$ cat src/rtl/fifo_column_reader_pkg.sv
// Shared types and defaults for the line-buffer column reader.
// Optional statistics counters are enabled with FIFO_COLUMN_READER_STATS_EN.
package fifo_column_reader_pkg;

  localparam int unsigned PixelWidth            = 8;
  localparam int unsigned CoordWidth            = 16;
  localparam int unsigned FifoComponentCountDef = 6;

  typedef logic [PixelWidth-1:0] pixel_t;
  typedef logic [CoordWidth-1:0] coord_t;

  typedef enum logic [1:0] {
    StIdle,
    StStream,
    StFlush
  } state_e;

endpackage

$ cat src/rtl/column_skid_buffer.sv
// Two-entry register FIFO that absorbs the line FIFOs' read latency.
// Each entry carries {column, x, y, eof_tag} as one flat word.
module column_skid_buffer #(
  parameter int unsigned Width = 8
) (
  input  logic             clk_i,
  input  logic             rst_ni,
  input  logic             push_i,
  input  logic             pop_i,
  input  logic [Width-1:0] data_i,
  output logic [Width-1:0] head_o,
  output logic [1:0]       occ_o
);

  logic [Width-1:0] e0_q, e0_d;
  logic [Width-1:0] e1_q, e1_d;
  logic [1:0]       occ_q, occ_d;

  always_comb begin
    e0_d  = e0_q;
    e1_d  = e1_q;
    occ_d = occ_q;
    unique case ({push_i, pop_i})
      2'b10: begin
        if (occ_q == 2'd0) e0_d = data_i;
        else               e1_d = data_i;
        occ_d = occ_q + 2'd1;
      end
      2'b01: begin
        e0_d  = e1_q;
        occ_d = occ_q - 2'd1;
      end
      2'b11: begin
        // Simultaneous push and pop keeps occupancy; only the contents shift.
        if (occ_q == 2'd2) begin
          e0_d = e1_q;
          e1_d = data_i;
        end else begin
          e0_d = data_i;
        end
      end
      default: ;
    endcase
  end

  always_ff @(posedge clk_i) begin
    if (!rst_ni) begin
      e0_q  <= '0;
      e1_q  <= '0;
      occ_q <= 2'd0;
    end else begin
      e0_q  <= e0_d;
      e1_q  <= e1_d;
      occ_q <= occ_d;
    end
  end

  assign head_o = e0_q;
  assign occ_o  = occ_q;

endmodule

$ cat src/rtl/fifo_column_reader.sv
// Drains N line FIFOs in lockstep and emits coordinate-tagged pixel columns.
// Define FIFO_COLUMN_READER_STATS_EN to add stall and frame counters.
module fifo_column_reader
  import fifo_column_reader_pkg::*;
#(
  parameter int unsigned DATA_WIDTH           = PixelWidth,
  parameter int unsigned FIFO_COMPONENT_COUNT = FifoComponentCountDef,
  parameter int unsigned FRAME_WIDTH          = 10,
  parameter int unsigned FRAME_HEIGHT         = 10,
  parameter int unsigned COORD_WIDTH          = CoordWidth
) (
  input  logic                                       clk,
  input  logic                                       reset_os,
  input  logic [FIFO_COMPONENT_COUNT-1:0]            i_fifo_empty,
  input  logic [FIFO_COMPONENT_COUNT*DATA_WIDTH-1:0] i_fifo_data,
  output logic [FIFO_COMPONENT_COUNT-1:0]            o_fifo_rden,
  output logic [FIFO_COMPONENT_COUNT*DATA_WIDTH-1:0] o_column,
  output logic [COORD_WIDTH-1:0]                     o_xcoord,
  output logic [COORD_WIDTH-1:0]                     o_ycoord,
  output logic                                       o_valid,
  input  logic                                       i_ready,
  output logic                                       o_frame_end
`ifdef FIFO_COLUMN_READER_STATS_EN
  ,
  output logic [15:0]                                o_stall_count,
  output logic [15:0]                                o_frame_count
`endif
);

  localparam int unsigned ColWidth   = FIFO_COMPONENT_COUNT * DATA_WIDTH;
  localparam int unsigned EntryWidth = ColWidth + 2 * COORD_WIDTH + 1;
  localparam logic [COORD_WIDTH-1:0] XLast = COORD_WIDTH'(FRAME_WIDTH - 1);
  localparam logic [COORD_WIDTH-1:0] YLast = COORD_WIDTH'(FRAME_HEIGHT - FIFO_COMPONENT_COUNT);

  state_e                 state_q, state_d;
  logic                   inflight_q, inflight_d;
  logic [COORD_WIDTH-1:0] rx_q, rx_d;
  logic [COORD_WIDTH-1:0] ry_q, ry_d;

  logic                  all_ready;
  logic                  rden;
  logic                  pop;
  logic                  at_eof;
  logic                  eof_cap;
  logic [1:0]            occ;
  logic [EntryWidth-1:0] push_entry;
  logic [EntryWidth-1:0] head;

  assign all_ready = ~|i_fifo_empty;
  assign at_eof    = (rx_q == XLast) && (ry_q == YLast);
  assign eof_cap   = inflight_q && at_eof;
  assign o_valid   = (occ != 2'd0);
  assign pop       = o_valid && i_ready;

  assign push_entry = {i_fifo_data, rx_q, ry_q, at_eof};

  column_skid_buffer #(
    .Width (EntryWidth)
  ) u_skid (
    .clk_i  (clk),
    .rst_ni (reset_os),
    .push_i (inflight_q),
    .pop_i  (pop),
    .data_i (push_entry),
    .head_o (head),
    .occ_o  (occ)
  );

  assign o_column    = head[EntryWidth-1 -: ColWidth];
  assign o_xcoord    = head[2*COORD_WIDTH -: COORD_WIDTH];
  assign o_ycoord    = head[COORD_WIDTH -: COORD_WIDTH];
  assign o_frame_end = pop && head[0];

  // Read coordinate advances once per captured column.
  always_comb begin
    rx_d       = rx_q;
    ry_d       = ry_q;
    inflight_d = rden;
    if (inflight_q) begin
      if (rx_q == XLast) begin
        rx_d = '0;
        ry_d = (ry_q == YLast) ? '0 : ry_q + COORD_WIDTH'(1);
      end else begin
        rx_d = rx_q + COORD_WIDTH'(1);
      end
    end
  end

  always_ff @(posedge clk) begin
    if (!reset_os) begin
      state_q    <= StIdle;
      inflight_q <= 1'b0;
      rx_q       <= '0;
      ry_q       <= '0;
    end else begin
      state_q    <= state_d;
      inflight_q <= inflight_d;
      rx_q       <= rx_d;
      ry_q       <= ry_d;
    end
  end

  always_comb begin
    state_d = state_q;
    unique case (state_q)
      StIdle:   if (all_ready) state_d = StStream;
      StStream: if (eof_cap) state_d = StFlush;
      StFlush:  if ((occ == 2'd0) && !inflight_q) state_d = StStream;
      default:  state_d = StIdle;
    endcase
  end

  // No reads while the end-of-frame column is landing or draining, so frames never interleave.
  always_comb begin
    rden = 1'b0;
    if (reset_os && all_ready && (state_q != StFlush) && !eof_cap) begin
      rden = ({1'b0, occ} + {2'b00, inflight_q}) < (3'd2 + {2'b00, pop});
    end
    o_fifo_rden = {FIFO_COMPONENT_COUNT{rden}};
  end

`ifdef FIFO_COLUMN_READER_STATS_EN
  logic [15:0] stall_q, stall_d;
  logic [15:0] frame_q, frame_d;

  always_comb begin
    stall_d = stall_q;
    if (o_valid && !i_ready && (stall_q != 16'hFFFF)) stall_d = stall_q + 16'd1;
    frame_d = frame_q + {15'd0, o_frame_end};
  end

  always_ff @(posedge clk) begin
    if (!reset_os) begin
      stall_q <= 16'd0;
      frame_q <= 16'd0;
    end else begin
      stall_q <= stall_d;
      frame_q <= frame_d;
    end
  end

  assign o_stall_count = stall_q;
  assign o_frame_count = frame_q;
`endif

endmodule
$ cat config.mk
export PLATFORM = ihp-sg13g2
export DESIGN_NAME = fifo_column_reader
export DESIGN_NICKNAME = d
export VERILOG_FILES = /design/src/rtl/fifo_column_reader_pkg.sv /design/src/rtl/column_skid_buffer.sv /design/src/rtl/fifo_column_reader.sv
export SDC_FILE = /design/constraint.sdc
export NUM_CORES = 1
export LEC_CHECK = 0
export BUFFER_PORTS_ARGS = -buffer_cell sg13g2_buf_4
export CORE_UTILIZATION = 54
export DETAILED_ROUTE_END_ITERATION = 7
export PLACE_DENSITY = 0.77
export SLEW_MARGIN = 20
export SYNTH_ARGS = -nofsm -noshare
export SYNTH_HDL_FRONTEND = slang
export SYNTH_SLANG_ARGS = --single-unit
$ cat constraint.sdc
create_clock -name clk -period 3.3 [get_ports clk]
set_clock_uncertainty 0.15 [all_clocks]
set_input_delay 0.66 -clock clk [delete_from_list [all_inputs] [get_ports clk]]
set_output_delay 0.66 -clock clk [all_outputs]
set_load 0.02 [all_outputs]
==> impl_metrics.py, run 1 <==
metrics = {
    "cells_and_area": {
        "fin_area_mm2": 0.0231,
        "drive_gt1_frac": 0.148,
        "register_area_mm2": 0.00975,
        "fin_util": 0.685,
        "fill_cells": 1562,
        "diodes": 0,
        "fin_nets": 1429,
        "multi_input_area_mm2": 0.00746,
        "final_cells": 1377,
        "syn_to_final_growth_pct": 22.9,
    },
    "timing": {
        "min_period_ps": 2550,
        "tightestPinTransition_ps": 428,
        "period_share": 0.772,
        "setup_viol": 0,
        "slew_viol_final": 0,
        "max_freq_ghz": 0.393,
        "hold_viol_final": 0,
        "setup_tns_ps": 0,
        "grt_setup_unrepaired": "no",
        "drv_fanout": 1,
        "slew_headroom": 0.829,
    },
    "drt": {
        "drt.antenna.violating_nets": 0,
        "via_per_inst": 5.37,
        "firstDrtPassIters": 4,
        "drt_iter0_drc": 250,
        "vias": 7389,
        "routed_wl_um": 31900,
        "drt_drc_violations_left": 0,
        "avgRoutedWirePerCell_um": 23.2,
    },
    "floorplanning": {
        "initial_core_util": 0.557,
        "taps": 0,
        "coreArea_mm2": 0.0337,
        "die-height_um": 221,
        "io_pins": 145,
        "die_area_mm2": 0.0490,
        "fp.dieW_um": 221,
        "num_rows": 48,
    },
    "synthesis": {
        "synth_cell_types": 31,
        "synth_area_mm2": 0.0188,
        "ys.warnings.count": 1,
        "syn_inst": 1058,
        "ys_seq_area_frac": 0.519,
        "avgSynthCellArea_um2": 17.7,
        "ys.flop_type": "dfrbpq_1",
        "synth_seq_cells": 199,
    },
    "grt": {
        "grt_overflow": 0,
        "grt_pass1_vias": 7877,
        "grt_max_degree": 17,
        "grt_util_all_layers": 0.0863,
        "antenna_found_initial": 0,
        "grt_pass1_wl_um": 50200,
    },
    "critical_path": {
        "cp.arrival_ps": 1740,
        "endpoint": "o_fifo_rden[3]",
        "startpoint": "rx_q[9]",
        "cp_num_cells": 6,
        "cp_max_fo": 7,
        "crit_buf_inv": 1,
        "critical_path_class": "register to output port",
        "ff2ff_path_depth": 8,
        "crit_slowest_cell": "dfrbpq_1",
        "r2r_end": "u_skid.head_o[58]",
        "r2r_slack_ps": 1360,
        "r2r_start": "u_skid.occ_o[1]",
        "critPathMaxStageDelay_ps": 230,
        "cpLargestDelayFamily": "simple AND/OR/NAND/NOR gates",
        "cp.required_ps": 2490,
        "end_kind": "output port",
        "startpoint_type": "register",
        "crit_chain": "nor4_2 > nand4_1 > nor2_1 > and2_1 > nor3_1 > buf_4",
    },
    "placed_design": {
        "gp_congestion": 0.448,
        "dpl.hpwl_um": 24700,
        "dpl.cell_count": 1321,
        "io_buffers": 144,
        "placed_cell_area_mm2": 0.0215,
    },
    "clock_network": {
        "cts_buffers": 49,
        "cts.path.max_buffers": 3,
        "cts_tree": "built",
        "cts_setup_buffers": 0,
        "cts.sinks": 199,
        "cts_max_level": 5,
        "cts_hold_buf": 0,
        "cts_resized": 0,
        "path_clk_slew_ps": 30,
        "root_buffer": "buf_8",
        "clk_latency_ps": 380,
    },
    "run_status": {
        "violations": "fanout limit",
        "status": "complete, but fails checks",
    },
    "job": {
        "drv_cap": 0,
    },
    "power_and_ir_drop": {
        "switchingPower_w": 0.000816,
        "p_int_w": 0.00480,
        "clockPowerShare": 0.386,
        "netSwitchingFraction": 0.145,
        "finalPower_w": 0.00561,
        "combinationalPowerShare": 0.028,
        "seqPwrFrac": 0.585,
        "peakVddDrop_mv": 3.58,
        "p_leak_nw": 819,
        "p_per_area_mw_per_mm2": 243,
    },
    "worst_hold_path": {
        "hold_path_depth": 2,
        "holdCritPathClass": "register to register",
    },
}
-- cells in the final DEF (no fill, tap or decap) --
cell | netlist | layout
dfrbpq_1 | 199 | 199
tiehi | 1 | 199
mux2_1 | 148 | 148
buf_4 | 6 | 144
nor2_1 | 138 | 138
buf_1 | 129 | 92
nor2b_1 | 84 | 84
nor3_1 | 84 | 84
and2_1 | 72 | 72
buf_8 | 6 | 33
a21oi_1 | 25 | 25
inv_1 | 17 | 24
nand2_1 | 16 | 16
xnor2_1 | 16 | 16
buf_16 | 0 | 16
nand3_1 | 14 | 14
nor4_1 | 13 | 13
nand4_1 | 10 | 10
o21ai_1 | 8 | 8
xor2_1 | 8 | 8
and4_1 | 7 | 7
and3_1 | 4 | 4
nor4_2 | 4 | 4
a21o_1 | 3 | 3
nand3b_1 | 3 | 3
buf_2 | 33 | 3
nand2b_1 | 2 | 2
mux2_2 | 2 | 2
nor3_2 | 2 | 2
or3_1 | 2 | 2
or2_1 | 1 | 1
or4_1 | 1 | 1
-- metal layers --
| metal | wire (um) | track usage | share of wire | up-vias |
|---|---|---|---|---|
| Metal3 | 13800 | 0.136 | 0.43 | 80 |
| Metal5 | 0 | 0 | 0 | - |
| Metal1 | - | - | - | 4018 |
| Metal2 | 17600 | 0.217 | 0.55 | 3291 |
| Metal4 | 506 | 0 | 0.016 | 0 |
-- Yosys cell counts, types with 14 or more instances --
cell type | number | area (um^2)
buf_2 | 33 | 299
nand3_1 | 14 | 127
and2_1 | 72 | 653
nor2_1 | 138 | 1000
nor2b_1 | 84 | 762
a21oi_1 | 25 | 227
mux2_1 | 148 | 2690
inv_1 | 17 | 92.5
nand2_1 | 16 | 116
dfrbpq_1 | 199 | 9750
xnor2_1 | 16 | 232
buf_1 | 129 | 936
nor3_1 | 84 | 762
-- power groups by stage --
stage | clock, W | combinational (W) | sequential [W]
final | 0.00217 | 0.000160 | 0.00329
after CTS | 0.00220 | 0.000157 | 0.00329
after detailed placement | 0 | 0.000155 | 0.00332
after floorplan | 0 | 0.0000904 | 0.00331
after global placement | 0 | 0.000154 | 0.00332
after global routing | 0.00230 | 0.000177 | 0.00328
-- per-stage QoR --
step / worst slack, ps / hold WS (ps)
floorplan: 1130 / 120
global placement: 884 / 142
detailed placement: 812 / 146
CTS: 733 / 153
global route: 587 / 164
finish: 753 / 152
-- state kept, by name, indices dropped and copies added (netlist names) --
register	flops
rx_q	16
u_skid.e1_q	81
ry_q	16
u_skid.occ_o	2
u_skid.head_o	81
inflight_q	1
state_q	2
-- area by class of cell --
class                      count  area share
tie                          199      0.0626
inverter                      17     0.00401
sequential                   199       0.423
timing repair buffer         239       0.121
clock buffer                  49      0.0652
multi-input combinational    667       0.323
clock inverter                 7     0.00165
-- kinds of logic after synthesis --
kind of cell / share of synthesized area
AO/OA/AOI/OAI: 0.0180
flip-flops: 0.519
XOR/XNOR: 0.0186
buffers and inverters: 0.0829
multiplexers: 0.145
AND/OR/NAND/NOR: 0.216
other: 0.000387
-- worst reg2reg max path: stages (launching register included) --
cell and delay [ps]:
dfrbpq_1 230, or2_1 200, nand3_1 410, buf_2 230, buf_2 130, buf_1 170, mux2_1 170, nor2b_1 30
nor3_1 70
-- how the worst min path moves through the flow --
stage / start / slack, ps / end
2_1_floorplan: state_q[0] / 120 / state_q[0]
3_3_place_gp: u_skid.e1_q[19] / 140 / u_skid.e1_q[19]
3_5_place_dp: u_skid.e1_q[13] / 150 / u_skid.e1_q[13]
4_1_cts: u_skid.e1_q[13] / 150 / u_skid.e1_q[13]
5_1_grt: u_skid.e1_q[13] / 160 / u_skid.e1_q[13]
6_report: u_skid.e1_q[13] / 150 / u_skid.e1_q[13]
Power figures use the tool's default switching activity.
==> run 2, diff against run 1 <==
Settings changed: CORE_UTILIZATION 54 to 52, PLACE_DENSITY 0.77 to 0.78.
Clock period 3.3 ns to 2.29 ns, I/O delays scaled along.
==> run 2 against run 1 <==
  * The run still ends with fanout limit unresolved
  * Sequential cell count did not move
  * Routed wire length fell by 0.86%
  * Core utilization fell by 2.5 points
  * First-iteration DRC count rose by 32%
  * Critical endpoint is now o_fifo_rden[4]
  * Largest cell class unchanged
  * Largest power group unchanged
==> impl_metrics.py, run 2 (synthesis results as in run 1) <==
metrics = {
    "floorplanning": {
        "die-height_um": 225,
        "io_pins": 145,
        "fp.dieW_um": 225,
        "die_area_mm2": 0.0506,
        "taps": 0,
        "num_rows": 49,
        "initial_core_util": 0.535,
        "coreArea_mm2": 0.0351,
    },
    "cells_and_area": {
        "layout_common_cells": "dfrbpq_1, tiehi, mux2_1, buf_4, nor2_1",
        "syn_to_final_growth_pct": 23.4,
        "fin_nets": 1434,
        "diodes": 0,
        "drive_gt1_frac": 0.156,
        "fin_util": 0.660,
    },
    "job": {
        "drv_cap": 0,
    },
    "timing": {
        "tightestPinTransition_ps": 443,
        "max_freq_ghz": 0.466,
        "period_share": 0.938,
        "slew_headroom": 0.823,
        "whs_ps": 124,
        "hold_viol_final": 0,
        "setup_tns_ps": 0,
        "grt_setup_unrepaired": "no",
        "drv_fanout": 1,
        "slew_viol_final": 0,
        "min_period_ps": 2150,
        "setup_viol": 0,
    },
    "worst_hold_path": {
        "hold_start": "reset_os",
        "min_to": "u_skid.occ_o[1]",
        "hold_path_depth": 2,
        "holdCritPathClass": "primary input to register",
    },
    "critical_path": {
        "crit_slowest_cell": "dfrbpq_1",
        "r2r_end": "u_skid.head_o[5]",
        "crit_buf_inv": 2,
        "critical_path_class": "register to output port",
        "ff2ff_path_depth": 7,
        "cpLargestDelayFamily": "simple AND/OR/NAND/NOR gates",
        "startpoint_type": "register",
        "cp.arrival_ps": 1540,
        "cp_num_cells": 7,
        "cp.required_ps": 1680,
        "end_kind": "output port",
        "critPathMaxStageDelay_ps": 230,
        "cp_max_fo": 7,
        "r2r_slack_ps": 510,
        "crit_chain": "nor4_2 > nand4_1 > buf_2 > nor2_2 > and2_1 > nor3_2 > buf_4",
        "r2r_start": "u_skid.occ_o[1]",
    },
    "clock_network": {
        "cts_tree": "built",
        "cts_hold_buf": 0,
        "root_buffer": "buf_8",
        "clk_latency_ps": 370,
        "cts_buffers": 49,
        "path_clk_slew_ps": 30,
        "cts_max_level": 5,
        "cts.path.max_buffers": 3,
        "cts.sinks": 199,
    },
    "power_and_ir_drop": {
        "peakVddDrop_mv": 6.79,
        "p_leak_nw": 913,
        "p_per_area_mw_per_mm2": 349,
    },
    "grt": {
        "grt_pass1_wl_um": 51100,
        "grt_util_all_layers": 0.0845,
        "antenna_found_initial": 0,
        "grt_overflow": 0,
        "grt_pass1_vias": 7956,
        "grt_max_degree": 17,
    },
    "drt": {
        "firstDrtPassIters": 4,
        "drt_drc_violations_left": 0,
        "drt_iter0_drc": 331,
        "wl_metal3_um": 13100,
        "top_layer": "Metal4",
        "via_per_inst": 5.35,
        "drt.antenna.violating_nets": 0,
        "avgRoutedWirePerCell_um": 22.9,
        "routed_wl_um": 31600,
        "drt-metal2-wl_um": 17900,
        "wl_metal4_um": 608,
        "vias": 7398,
    },
    "placed_design": {
        "dpl.hpwl_um": 24600,
        "gp_congestion": 0.479,
        "io_buffers": 144,
    },
    "run_status": {
        "violations": "fanout limit",
        "status": "complete, but fails checks",
    },
}
run 2: cell count changes in the layout (fill, tap and decap cells not counted), sizes merged:
cell / previous run / this run
buf: 288 / 293
run 2: worst max-delay path by stage:
stage | start | to | slack [ps]
CTS | rx_q[9] | o_fifo_rden[0] | 20
detailed placement | i_fifo_empty[4] | o_fifo_rden[0] | 250
finish | rx_q[9] | o_fifo_rden[4] | 140
floorplan | i_fifo_empty[4] | o_fifo_rden[0] | 520
global placement | i_fifo_empty[4] | o_fifo_rden[3] | 280
global route | ry_q[2] | o_fifo_rden[4] | 20
run 2: per-layer routing:
metal | vias up | global-route usage
Metal1 | 4028 | -
Metal2 | 3283 | 0.220
Metal3 | 87 | 0.128
Metal4 | 0 | 0
Metal5 | - | 0
run 2: timing repair:
action | in CTS | in global routing
setup buffers | 0 | 2
pin swaps | 0 | 1
endpoints found under the setup margin | 6 | 6
resized for setup | 1 | 1
run 2: metrics by stage:
| stage | instances | setup WS [ps] | power [W] | instance area (um^2) |
|---|---|---|---|---|
| 6_report | 1382 | 142 | 0.00809 | 23200 |
| 3_5_place_dp | 1324 | 245 | 0.00500 | 21600 |
| 5_1_grt | 1382 | 20.1 | 0.00831 | 23200 |
| 3_3_place_gp | 1324 | 279 | 0.00500 | 21600 |
| 2_1_floorplan | 1256 | 522 | 0.00490 | 20200 |
| 4_1_cts | 1380 | 15.3 | 0.00812 | 23100 |
run 2: layout make-up:
class	count	area, um^2
Clock buffer	49	1500
Clock inverter	7	38.1
Fill cell	1642	12000
Inverter	17	92.5
Multi-Input combinational cell	667	7470
Sequential cell	199	9750
Tie cell	199	1440
Timing Repair Buffer	244	2860
run 2: power breakdown:
part / switching, W / internal (W)
clock network: 0.00104 / 0.00208
logic: 0.000126 / 0.000103
registers: 0.00000765 / 0.00473
